==> src/rtl/pe_array_seq_pkg.sv <==
// Shared constants, FSM state encoding and config legality check for the PE array sequencer.
package pe_array_seq_pkg;

  localparam int unsigned ACC_CNT_WD   = 12;
  localparam int unsigned TILE_CNT_WD  = 8;
  // Longest accumulation that cannot overflow an 18-bit signed accumulator (7 x 16384).
  localparam int unsigned MAX_ACC_LEN  = 7;
  localparam int unsigned PE_OUTPUT_WD = 18;

  typedef enum logic [2:0] {
    StIdle  = 3'd0,
    StClr   = 3'd1,
    StAcc   = 3'd2,
    StDrain = 3'd3,
    StOut   = 3'd4
  } seq_state_e;

  function automatic logic cfg_illegal(input logic [ACC_CNT_WD-1:0]  acc_len,
                                       input logic [TILE_CNT_WD-1:0] tile_num);
    return (acc_len == '0) || (tile_num == '0) || (acc_len > ACC_CNT_WD'(MAX_ACC_LEN));
  endfunction

endpackage

==> src/rtl/pe_seq_beat_cnt.sv <==
// Operand beat counter: latches the tile length at job start, counts reads, flags the last beat.
module pe_seq_beat_cnt
  import pe_array_seq_pkg::*;
(
  input  logic                  clk,
  input  logic                  rst,
  input  logic                  load_i,
  input  logic [ACC_CNT_WD-1:0] len_i,
  input  logic                  clr_i,
  input  logic                  rd_i,
  output logic [ACC_CNT_WD-1:0] cnt_o,
  output logic                  last_o
);

  logic [ACC_CNT_WD-1:0] len_q, len_d;
  logic [ACC_CNT_WD-1:0] cnt_q, cnt_d;

  always_comb begin
    len_d = load_i ? len_i : len_q;
    cnt_d = cnt_q;
    if (clr_i) begin
      cnt_d = '0;
    end else if (rd_i) begin
      cnt_d = cnt_q + 1'b1;
    end
  end

  always_ff @(posedge clk or posedge rst) begin
    if (rst) begin
      len_q <= '0;
      cnt_q <= '0;
    end else begin
      len_q <= len_d;
      cnt_q <= cnt_d;
    end
  end

  assign cnt_o  = cnt_q;
  assign last_o = (cnt_q == len_q - 1'b1);

endmodule

==> src/rtl/pe_array_seq.sv <==
// Tile sequencer for the pe2 array: clear, stream operand beats, drain, then hold results for
// writeback, repeated for each tile of a job.
module pe_array_seq
  import pe_array_seq_pkg::*;
#(
  parameter int unsigned ROW_NUM = 8,
  parameter int unsigned COL_NUM = 4
) (
  input  logic                   clk,
  input  logic                   rst,
  input  logic                   start_i,
  input  logic                   abort_i,
  input  logic [ACC_CNT_WD-1:0]  cfg_acc_len_i,
  input  logic [TILE_CNT_WD-1:0] cfg_tile_num_i,
  input  logic [ROW_NUM-1:0]     cfg_row_mask_i,
  input  logic [2*COL_NUM-1:0]   cfg_col_mask_i,
  output logic                   busy_o,
  output logic                   done_o,
  output logic                   err_o,
  input  logic                   src_vld_i,
  output logic                   src_rd_o,
  output logic [ACC_CNT_WD-1:0]  src_addr_o,
  output logic                   pe_clr_o,
  output logic                   pe_array_vld_o,
  output logic [ROW_NUM-1:0]     pe_row_vld_o,
  output logic [2*COL_NUM-1:0]   pe_col_vld_o,
  output logic                   out_vld_o,
  input  logic                   out_rdy_i,
  output logic [TILE_CNT_WD-1:0] out_tile_idx_o
);

  seq_state_e             state_q, state_d;
  logic [TILE_CNT_WD-1:0] tile_num_q, tile_num_d;
  logic [TILE_CNT_WD-1:0] tile_q, tile_d;
  logic [ROW_NUM-1:0]     row_q, row_d;
  logic [2*COL_NUM-1:0]   col_q, col_d;
  logic                   done_q, done_d;
  logic                   err_q, err_d;
  logic                   arr_vld_q;
  logic                   start_ok;
  logic                   beat_last;
  logic                   cnt_clr;
  logic [ACC_CNT_WD-1:0]  beat_cnt;

  always_comb begin
    state_d    = state_q;
    tile_num_d = tile_num_q;
    tile_d     = tile_q;
    row_d      = row_q;
    col_d      = col_q;
    done_d     = 1'b0;
    err_d      = 1'b0;
    src_rd_o   = 1'b0;
    start_ok   = 1'b0;

    unique case (state_q)
      StIdle: begin
        if (start_i) begin
          if (cfg_illegal(cfg_acc_len_i, cfg_tile_num_i)) begin
            err_d = 1'b1;
          end else begin
            start_ok   = 1'b1;
            state_d    = StClr;
            tile_num_d = cfg_tile_num_i;
            tile_d     = '0;
            row_d      = cfg_row_mask_i;
            col_d      = cfg_col_mask_i;
          end
        end
      end
      StClr:   state_d = StAcc;
      StAcc: begin
        src_rd_o = src_vld_i;
        if (src_vld_i && beat_last) begin
          state_d = StDrain;
        end
      end
      StDrain: state_d = StOut;
      StOut: begin
        if (out_rdy_i) begin
          if (tile_q == tile_num_q - 1'b1) begin
            state_d = StIdle;
            done_d  = 1'b1;
          end else begin
            tile_d  = tile_q + 1'b1;
            state_d = StClr;
          end
        end
      end
      default: state_d = StIdle;
    endcase

    // Abort beats everything else, including a same-cycle writeback handshake.
    if (abort_i && (state_q != StIdle)) begin
      state_d  = StIdle;
      src_rd_o = 1'b0;
      done_d   = 1'b0;
    end

    // Keep masks and tile index at zero whenever idle.
    if (state_d == StIdle) begin
      tile_d = '0;
      row_d  = '0;
      col_d  = '0;
    end
  end

  always_ff @(posedge clk or posedge rst) begin
    if (rst) begin
      state_q    <= StIdle;
      tile_num_q <= '0;
      tile_q     <= '0;
      row_q      <= '0;
      col_q      <= '0;
      done_q     <= 1'b0;
      err_q      <= 1'b0;
      arr_vld_q  <= 1'b0;
    end else begin
      state_q    <= state_d;
      tile_num_q <= tile_num_d;
      tile_q     <= tile_d;
      row_q      <= row_d;
      col_q      <= col_d;
      done_q     <= done_d;
      err_q      <= err_d;
      // Operand data arrives one cycle after the pop.
      arr_vld_q  <= src_rd_o;
    end
  end

  assign cnt_clr = (state_q == StClr) || (state_d == StIdle);

  pe_seq_beat_cnt u_beat_cnt (
    .clk    (clk),
    .rst    (rst),
    .load_i (start_ok),
    .len_i  (cfg_acc_len_i),
    .clr_i  (cnt_clr),
    .rd_i   (src_rd_o),
    .cnt_o  (beat_cnt),
    .last_o (beat_last)
  );

  assign busy_o         = (state_q != StIdle);
  assign done_o         = done_q;
  assign err_o          = err_q;
  assign src_addr_o     = beat_cnt;
  assign pe_clr_o       = (state_q == StClr);
  assign pe_array_vld_o = arr_vld_q;
  assign pe_row_vld_o   = row_q;
  assign pe_col_vld_o   = col_q;
  assign out_vld_o      = (state_q == StOut);
  assign out_tile_idx_o = tile_q;

endmodule

==> config.mk <==
export PLATFORM = ihp-sg13g2
export DESIGN_NAME = pe_array_seq
export DESIGN_NICKNAME = d
export VERILOG_FILES = /design/src/rtl/pe_array_seq_pkg.sv /design/src/rtl/pe_seq_beat_cnt.sv /design/src/rtl/pe_array_seq.sv
export SDC_FILE = /design/constraint.sdc
export NUM_CORES = 1
export LEC_CHECK = 0
export BUFFER_PORTS_ARGS = -buffer_cell sg13g2_buf_2
export CAP_MARGIN = 0
export CORE_UTILIZATION = 50
export DETAILED_ROUTE_END_ITERATION = 8
export PLACE_DENSITY = 0.76
export SLEW_MARGIN = 20
export SYNTH_ARGS = -nofsm -noshare
export SYNTH_HDL_FRONTEND = slang
export SYNTH_HIERARCHICAL = 1
export SYNTH_SLANG_ARGS = --single-unit
==> constraint.sdc <==
create_clock -name clk -period 4.2 [get_ports clk]
set_input_delay 0 -clock clk [delete_from_list [all_inputs] [get_ports clk]]
set_output_delay 0 -clock clk [all_outputs]
set_load 0.01 [all_outputs]
# Word-level counts from Yosys, hierarchy flattened
# Cells that the tools add are included.
dict set report totals {
  elab_cells 79
  out_inout_bits 43
  in_bits 42
  register_bits 62
}
dict set report op_classes {
  n_eq_ne 11
  bitwise_logic 1
  muxes 35
  order_cmp 1
  n_reduce_logical 17
  addsub 4
}
# op count
set ops {}
lappend ops {{8-bit 2-to-1 mux} 13}
lappend ops {{12-bit 2-to-1 mux} 2}
lappend ops {{8-bit case mux with 2 select lines} 1}
lappend ops {{3-bit 2-to-1 mux} 5}
lappend ops {{3-bit case mux with 5 select lines} 1}
lappend ops {{1-bit 2-to-1 mux} 13}
lappend ops {{12-bit by 1-bit adder with 12-bit output (second input constant)} 1}
lappend ops {{12-bit == test} 1}
lappend ops {{12-bit by 3-bit > comparator with 1-bit output (second input constant)} 1}
lappend ops {{12-bit zero test} 1}
lappend ops {{12-bit by 1-bit subtractor with 12-bit output (second input constant)} 1}
lappend ops {{8-bit by 1-bit adder with 8-bit output (second input constant)} 1}
lappend ops {{8-bit == test} 1}
lappend ops {{8-bit zero test} 1}
lappend ops {{8-bit by 1-bit subtractor with 8-bit output (second input constant)} 1}
lappend ops {{3-bit by 2-bit == test with 1-bit output (second input constant)} 2}
lappend ops {{3-bit zero test} 2}
lappend ops {{3-bit inequality test (second input constant)} 2}
lappend ops {{3-bit AND reduction} 2}
lappend ops {{2-bit nonzero test} 3}
lappend ops {{3-bit nonzero test} 2}
lappend ops {{5-bit AND reduction} 1}
lappend ops {{3-bit by 1-bit == test with 1-bit output (second input constant)} 1}
lappend ops {{3-bit == test (second input constant)} 1}
lappend ops {{6 further kinds} 9}

# Longest topological paths before layout
# Gate-level depths: netlist (run 1).
dict set report depth {
  depth_word 10
  depth_mapped 13
  mapped_depth_nobuf 11
}

# By module
# Netlist (run 1), hierarchy kept.
# mod instances area_per_inst_um2 seq_area_each_um2 cells_per_inst
set modules_own_cells {}
lappend modules_own_cells {pe_array_seq 1 3693.5 1861.6 208}
lappend modules_own_cells {pe_seq_beat_cnt 1 2411.3 1175.7 132}

# Least setup slack after synthesis (run 1)
# Ideal clock, no wire load.
dict set report synth_path {
  path_type {register -> register}
  start {register u_beat_cnt.len_q[0]}
  end {register u_beat_cnt.cnt_q[0], in the netlist u_beat_cnt/cnt_o[0]}
  setup_ns 0.122
  required_ns 4.078
  synth_period_minus_slack_ns 1.738
  arrival_ns 1.616
  path_buffers 2
  setup_slack_ns 2.462
  path_stages_with_launch 14
  cell_sequence {dfrbpq_1 -> nor4_2 -> nand2_1 -> nor4_1 -> a21oi_1 -> a221oi_1 -> and4_1 -> nor2b_1 -> a22oi_1 -> o21ai_1 -> buf_4 -> a21o_1 -> buf_1 -> nor2_1}
}
dict set report synth_via {
  elab_chain_len 9
  word_cells_on_any_way 10
  cone_classes {1 x add/sub; 1 x eq/ne; 4 x mux; 4 x reduce/logical}
}
# element line
set synth_rtl {}
lappend synth_rtl {{start, declared} pe_seq_beat_cnt.sv:15} ;# logic [ACC_CNT_WD-1:0] len_q, len_d;
lappend synth_rtl {{start signal, assigned} pe_seq_beat_cnt.sv:33} ;# len_q <= len_d;
lappend synth_rtl {{12-bit by 1-bit subtractor with 12-bit output *} pe_seq_beat_cnt.sv:39} ;# assign last_o = (cnt_q == len_q - 1'b1);
lappend synth_rtl {{12-bit == test *} pe_seq_beat_cnt.sv:39}
lappend synth_rtl {{via beat_last} pe_array_seq.sv:41} ;# logic beat_last;
lappend synth_rtl {{1-bit logical AND *} pe_array_seq.sv:74} ;# if (src_vld_i && beat_last) begin
lappend synth_rtl {{3-bit 2-to-1 mux *} pe_array_seq.sv:74}
lappend synth_rtl {{3-bit case mux with 5 select lines *} pe_array_seq.sv:56} ;# unique case (state_q)
lappend synth_rtl {{3-bit 2-to-1 mux *} pe_array_seq.sv:94} ;# if (abort_i && (state_q != StIdle)) begin
lappend synth_rtl {{3-bit zero test *} pe_array_seq.sv:131} ;# assign cnt_clr = (state_q == StClr) || (state_d == StIdle);
lappend synth_rtl {{1-bit logical OR *} pe_array_seq.sv:131}
lappend synth_rtl {{via cnt_clr} pe_array_seq.sv:42} ;# logic cnt_clr;
lappend synth_rtl {{12-bit 2-to-1 mux / 2-bit nonzero test (equally long branches)} n/a}
lappend synth_rtl {{end signal, assigned} pe_seq_beat_cnt.sv:34} ;# cnt_q <= cnt_d;
lappend synth_rtl {{end, declared} pe_seq_beat_cnt.sv:16} ;# logic [ACC_CNT_WD-1:0] cnt_q, cnt_d;
# The timed path passes the listed nets; every way through them passes the cells marked *.
# A chain may end at the register's enable or synchronous reset.

# Final worst setup path (run 1)
dict set report layout_path {
  start {register u_beat_cnt.len_q[0]}
  end {register u_beat_cnt.cnt_q[1], in the netlist u_beat_cnt/cnt_o[1]}
}
# The elaborated chain is that of the path after synthesis.

==> summary.md, run 1 <==
| Metric | Value |
|---|---|
| First-pass GRT wire length | `20390 um` |
| Largest family of logic cells by synthesized area | `simple AND/OR/NAND/NOR gates` |
| Core ar. | `0.01163 mm^2` |
| Proportion of synthesized area in mux cells | `0.08025` |
| Number of global-route vias before repair | `3033` |
| H-tree levels | `4` |
| Compound-gate portion of the synthesized area | `0.06706` |
| RSZ-0062 raised after global routing | `false` |
| TritonCTS clock tree | `built` |
| Chip Width | `145.5 um` |
| Period minus WS final | `2.031 ns` |
| Critical path startpoint | `u_beat_cnt/len_q[0]$_DFFE_PP0P_` |
| Final Hold Fails | `0` |
| Seq cells post-synth | `62` |
| Hold Path Class | `primary input to flip-flop` |
| CP endpoint kind | `flip-flop` |
| Detailed-route via count | `2941` |
| DR iter-0 viols | `224` |
| Wl on Metal2 | `7235 um` |
| WP data required | `4.41 ns` |
| Final ANT Viol Nets | `0` |
| Most common cell in the netlist | `dfrbpq_1` |
| Area grow syn2layout | `30.91%` |
| I/O Buffers | `84` |
| Min-delay src | `cfg_col_mask_i[3]` |
| CTS buffer count | `17` |
| Setup violations, final | `0` |
| Critical Path AT | `2.24 ns` |
| DRC | `0` |
| Avg Inst Size Synth | `17.96 um^2` |
| Placed wire-length estimate | `9556 um` |
| Share of the synthesized area in the top cell type | `0.4975` |
| XOR/XNOR Fraction of Synth Area | `0.07371` |
| Mapped cell area | `0.006105 mm^2` |
| Final period util | `0.4837` |
| DR WL Metal4 | `386 um` |
| Clock buffer depth | `2` |
| Setup Buffers After CTS | `0` |
| Setup tns final | `0 ns` |
| Die area | `0.02117 mm^2` |
| Clock skew | `0.008398 ns` |
| Height of the die | `145.5 um` |
| Post-synthesis sequential area ratio | `0.4975` |
| DR vias/cell | `5.941` |
| Initial antenna violation count | `0` |
| CTS root buffer | `buf_4` |
| Global-route usage over all layers | `0.08534` |
| Fin nets | `537` |
| Count of cell types in the netlist | `34` |
| Num Clock Sinks | `62` |
| Pre-Repair DR Iteration Count | `5` |
| Synth warn | `4` |
| Final Max Tran Viols | `0` |
| PD cells | `166.9 mW/mm^2` |
| CP Max Fanout | `8` |
| Post-layout util | `0.6870` |
| Startpoint types | `flip-flop` |
| Fmax | `492.3 MHz` |
| Synth area leader | `dfrbpq_1` |
| Average routed wire per standard cell | `25.88 um` |
| Synth area leaders | `dfrbpq_1, mux2_1, nand2_1, xnor2_1, nor2_1` |
| Synth top cells by count | `dfrbpq_1, nand2_1, nor2_1` |
| CTS clk-pin slew, worst paths | `0.03 ns` |
| Overflow after GRT | `0` |
| Post-synthesis cell count | `340` |
| R2r startpoint | `u_beat_cnt/len_q[0]$_DFFE_PP0P_` |
| Post_cts resized | `0` |
| Pins over their fanout limit | `1` |
| Relative slew slack | `0.8961` |
| Largest net degree at the start of global routing | `17` |
| GPL Wtd Cong | `0.5564` |
| Synth Net Count | `382` |
| Worst skew pair latency | `0.34 ns` |
| Worst-Margin Slew | `0.2605 ns` |
| N_taps | `0` |
| Kind of critical path | `flip-flop to flip-flop` |
| I/O pins | `85` |
| Failing checks | `max-fanout violations` |
| Initial Utilization | `0.5248` |
| Outcome | `finished, violations left` |
| VDD IR-drop max | `1726 uV` |
| Antenna Cells | `0` |
| Post-Route WL | `12810 um` |
| WL Metal3 | `5190 um` |
| Maxcap violations | `0` |
| Static Leak | `287.6 nW` |
| Main synth FF type | `dfrbpq_1` |
| FP Rows | `28` |
| Simple-gate area share of the yosys netlist | `0.2491` |
| Layout cell share with drive strength beyond 1 | `0.2323` |
==> power breakdown <==
part / internal, mW / switching [mW] / total (mW)
clock: 0.288 / 0.167 / 0.455
sequential: 0.802 / 0.00361 / 0.806
combinational: 0.0441 / 0.0287 / 0.0729
==> placed cells by master, fill, tap and decap left out, types with 8 or more instances in the layout <==
cell,count
dfrbpq_1,62
mux2_1,27
inv_1,14
dlygate4sd3_1,43
nor2b_1,13
xor2_1,14
buf_1,21
nor2_1,29
nand2_1,45
a22oi_1,17
buf_2,84
buf_8,16
nand3_1,10
xnor2_1,17
and2_1,8
==> routing by layer <==
layer / share of wire / global-route usage / vias up
Metal4: 0.030 / 0.001526 / 0
Metal3: 0.41 / 0.1209 / 71
Metal2: 0.56 / 0.2335 / 1315
Metal1: - / - / 1555
Metal5: 0 / 0 / -
==> registers in the layout, summed over array words and instances, names as in the netlist <==
signal and flops:
out_tile_idx_o 8, done_o 1, pe_col_vld_o 8, pe_array_vld_o 1, state_q 3, err_o 1
u_beat_cnt/cnt_o 12, pe_row_vld_o 8, u_beat_cnt/len_q 12, tile_num_q 8
==> metrics by stage <==
stage / instances / cell area, um^2 / total power [mW] / worst slack, ns / hold WS, ns
detailed placement: 433 / 6887 / 0.8615 / 2.158 / 0.1621
global placement: 433 / 6887 / 0.8601 / 2.272 / 0.1603
global route: 495 / 7992 / 1.373 / 1.921 / 0.1805
CTS: 495 / 7992 / 1.338 / 2.137 / 0.2008
finish: 495 / 7992 / 1.334 / 2.169 / 0.2168
floorplan: 340 / 6105 / 0.8376 / 2.462 / 0.05272
==> final cells by class <==
class                           count  area, um^2
Fill cell                         535        3642
Multi-Input combinational cell    254        2870
Clock inverter                      2       10.89
Clock buffer                       17       391.9
Timing Repair Buffer              148        1617
Inverter                           12       65.32
Sequential cell                    62        3037
==> critical path, stage by stage (launching register included) <==
cell      delay (ns)
dfrbpq_1        0.23
nor4_2          0.22
nand2_1         0.15
nor4_1          0.17
a21oi_1         0.06
a221oi_1        0.17
and4_1          0.21
nor2b_1         0.05
a22oi_1         0.08
o21ai_1         0.12
a21o_1          0.21
buf_1           0.16
nor2_1          0.08
==> logic make-up after synthesis <==
family,after synthesis
simple gates,158
flops,62
compound gates,38
xor+xnor,31
mux,27
buf+inv,24
==> worst paths after layout <==
| path | to | cells past startpoint | slack (ns) |
|---|---|---|---|
| max in group asynchronous | pe_col_vld_o[2]$_DFFE_PP0P_ | 6 | 3.07 |
| setup / recovery | u_beat_cnt/cnt_o[1]$_DFFE_PP0P_ | 12 | 2.17 |
| setup reg to reg | u_beat_cnt/cnt_o[1]$_DFFE_PP0P_ | 12 | 2.17 |
| hold / removal | pe_col_vld_o[3]$_DFFE_PP0P_ | 4 | 0.22 |
| hold reg to reg | pe_col_vld_o[2]$_DFFE_PP0P_ | 2 | 0.29 |
| min in group asynchronous | u_beat_cnt/len_q[10]$_DFFE_PP0P_ | 3 | 0.31 |
==> repair_timing <==
action / CTS / global route
hold endpoints to repair: 49 / 0
hold buffers: 43 / 0
setup endpoints to repair: 0 / 0
No activity file was read; power rests on OpenSTA's default activity.
==> run 2, diff against run 1 <==
==> constraint.sdc (replaced) <==
create_clock -name clk -period 2.07 [get_ports clk]
set_input_delay 0 -clock clk [delete_from_list [all_inputs] [get_ports clk]]
set_output_delay 0 -clock clk [all_outputs]
set_load 0.01 [all_outputs]
==> run 2 against run 1 <==
Net effect:
- the flow still finishes with violations (max-fanout violations)
- sequential power increased by 100%
- final cell count is 1.0% higher
- first-iteration DRC count is 18% higher
- setup slack worse by 2.0 ns
- highest routed layer unchanged
==> summary.md, run 2 (synthesized netlist as in run 1, its figures left out) <==
| Metric | Value |
|---|---|
| Detailed-route via count | `2974 (+1.1%)` |
| Setup violations, final | `0 (unchanged)` |
| WP data required | `2.27 ns (-2.14 ns)` |
| Commonest non-fill, non-tap cell in the layout | `buf_2` |
| Hold Path Class | `primary input to flip-flop` |
| Global-route usage over all layers | `0.08402 (-0.001317)` |
| Worst Setup EP | `u_beat_cnt/cnt_o[3]$_DFFE_PP0P_` |
| Failing checks | `max-fanout violations` |
| Setup ws final | `0.1849 ns (-1.984 ns)` |
| Switch share | `0.1463 (-0.003070)` |
| Period minus WS final | `1.885 ns (-0.1463 ns)` |
| Relative slew slack | `0.9050 (+0.008933)` |
| Comb pwr share | `0.055 (about the same)` |
| N_taps | `0 (unchanged)` |
| Clock skew | `0.004969 ns (-0.003429 ns)` |
| Outcome | `finished, violations left` |
| Chip Width | `145.5 um (unchanged)` |
| Fin area | `0.008038 mm^2 (+0.57%)` |
| Final ANT Viol Nets | `0 (unchanged)` |
| Most frequent cells in the layout | `buf_2, dfrbpq_1, nand2_1` |
| GPL Wtd Cong | `0.5653 (+1.6%)` |
| CTS root buffer | `buf_4` |
| Critical path startpoint | `u_beat_cnt/len_q[0]$_DFFE_PP0P_` |
| PD cells | `335.4 mW/mm^2 (+100%)` |
| I/O Buffers | `84 (unchanged)` |
| Post-Layout Cell Count | `500 (+1.0%)` |
| Average routed wire per standard cell | `25.72 um (-0.63%)` |
| Pre-Repair DR Iteration Count | `4 (-1)` |
| Reg-to-reg setup timing slack | `0.18 ns (-1.98 ns)` |
| Setup tns final | `0 ns (unchanged)` |
| Worst skew pair latency | `0.33 ns (about the same)` |
| Clock Power Share | `0.338 (-0.003)` |
| CTS buffer count | `17 (unchanged)` |
| Fin nets | `542 (+0.93%)` |
| CTS clk-pin slew, worst paths | `0.03 ns (about the same)` |
| Placed inst area | `0.006904 mm^2 (+0.24%)` |
| Crit path buffers/inverters | `1 (unchanged)` |
| Initial antenna violation count | `0 (unchanged)` |
| R2r endpoint | `u_beat_cnt/cnt_o[3]$_DFFE_PP0P_` |
| Worst-Margin Slew | `0.2381 ns (-0.02240 ns)` |
| H-tree levels | `4 (unchanged)` |
| Crit-path cells | `nor4_2, nand2_2, nor4_1, a21oi_1, a221oi_1, and4_1, nor2b_1, a22oi_1, o21ai_1, a21o_2, buf_2, nor2_1` |
| Setup WS pre-CTS | `0.03626 ns (-2.122 ns)` |
| I/O pins | `85 (unchanged)` |
| DR vias/cell | `5.948 (+0.11%)` |
| Overflow after GRT | `0 (unchanged)` |
| Final Max Tran Viols | `0 (unchanged)` |
| Placed insts | `435 (+0.46%)` |
| DRC | `0 (unchanged)` |
| Pins over their fanout limit | `1 (unchanged)` |
| Crit path depth | `12 (unchanged)` |
| TritonCTS clock tree | `built` |
| Placed wire-length estimate | `9659 um (+1.1%)` |
| Final Hold Fails | `0 (unchanged)` |
| CP Max Fanout | `6 (-2)` |
| Die area | `0.02117 mm^2 (unchanged)` |
| Num Clock Sinks | `62 (unchanged)` |
| Antenna Cells | `0 (unchanged)` |
| Clock buffer depth | `2 (unchanged)` |
| Final period util | `0.9107 (+0.4270)` |
| Maxcap violations | `0 (unchanged)` |
| VDD IR-drop max | `3174 uV (+84%)` |
| Height of the die | `145.5 um (unchanged)` |
| Sequential fraction of design power | `0.607 (+0.003)` |
| Fmax | `530.5 MHz (+7.8%)` |
| Static Leak | `282.5 nW (-1.8%)` |
| FP Rows | `28 (unchanged)` |
| First-pass GRT wire length | `20150 um (-1.2%)` |
| Initial Utilization | `0.5248 (unchanged)` |
| Post-Route WL | `12860 um (+0.37%)` |
| Net Switching | `0.3943 mW (+98%)` |
| Reg2Reg Depth | `12 (unchanged)` |
| Internal Power | `2.301 mW (+100%)` |
| Cell family with most CP delay | `simple AND/OR/NAND/NOR gates` |
| Largest net degree at the start of global routing | `17 (unchanged)` |
| Layout cell share with drive strength beyond 1 | `0.2380 (+0.005677)` |
| Core ar. | `0.01163 mm^2 (unchanged)` |
| Crit-path max cell delay | `0.25 ns (+0.02 ns)` |
| Hold Path Cell Cnt | `4 (unchanged)` |
| Number of global-route vias before repair | `2986 (-1.5%)` |
| Kind of critical path | `flip-flop to flip-flop` |
| Slowest-stage cell, CP | `nor4_2` |
| Startpoint types | `flip-flop` |
| Critical Path AT | `2.09 ns (-0.15 ns)` |
| DR iter-0 viols | `264 (+18%)` |
| Area grow syn2layout | `31.65%` |
| R2r startpoint | `u_beat_cnt/len_q[0]$_DFFE_PP0P_` |
| CP endpoint kind | `flip-flop` |
[run 2: cell count changes in the layout (fill, tap and decap cells not counted), sizes merged]
cell / before / now
buf: 122 / 127
[run 2: repair_timing]
action	CTS	global route
resized for setup	0	3
setup endpoints to repair	0	27
hold buffers	43	0
hold endpoints to repair	45	0
setup buffers	0	3
[run 2: worst register-to-register path: stages, from the launching register on]
cell,delay (ns)
dfrbpq_1,0.22
nor4_2,0.25
nand2_2,0.11
nor4_1,0.16
a21oi_1,0.07
a221oi_1,0.16
and4_1,0.20
nor2b_1,0.05
a22oi_1,0.09
o21ai_1,0.10
a21o_2,0.18
buf_2,0.11
nor2_1,0.06
[run 2: worst min-delay path by stage]
stage | start | to | slack, ns
6_report | cfg_row_mask_i[6] | pe_row_vld_o[6]$_DFFE_PP0P_ | 0.23
5_1_grt | cfg_row_mask_i[7] | pe_row_vld_o[7]$_DFFE_PP0P_ | 0.20
4_1_cts | cfg_col_mask_i[7] | pe_col_vld_o[7]$_DFFE_PP0P_ | 0.20
3_5_place_dp | start_i | err_o$_DFF_PP0_ | 0.17
3_3_place_gp | start_i | err_o$_DFF_PP0_ | 0.16
2_1_floorplan | abort_i | state_q[2]$_DFF_PP0_ | 0.05
[run 2: power by group through the flow]
| stage | combinational, mW | clock [mW] | sequential, mW |
|---|---|---|---|
| 2_1_floorplan | 0.0494 | 0 | 1.65 |
| 3_3_place_gp | 0.0956 | 0 | 1.65 |
| 3_5_place_dp | 0.0975 | 0 | 1.65 |
| 4_1_cts | 0.147 | 0.929 | 1.64 |
| 5_1_grt | 0.161 | 0.979 | 1.64 |
| 6_report | 0.149 | 0.911 | 1.64 |
[run 2: final cells by class]
cell class / count / area, um^2
inverter: 12 / 65.32
fill: 543 / 3596
clock inverter: 2 / 10.89
timing repair buffer: 153 / 1657
multi-input combinational: 254 / 2876
clock buffer: 17 / 391.9
sequential: 62 / 3037
[run 2: stage by stage]
stage	power, mW	util	hold slack, ns
global placement	1.746	0.5934	0.1643
floorplan	1.699	-	0.05272
CTS	2.711	0.6884	0.1976
finish	2.696	0.6909	0.2268
detailed placement	1.749	0.5934	0.1695
global route	2.776	0.6909	0.2015
[run 2: per-layer routing]
| layer | vias up | wire (um) | global-route usage |
|---|---|---|---|
| Metal1 | 1560 | - | - |
| Metal2 | 1349 | 7436 | 0.2296 |
| Metal3 | 65 | 5105 | 0.1204 |
| Metal4 | 0 | 317 | 0 |
| Metal5 | - | 0 | 0 |
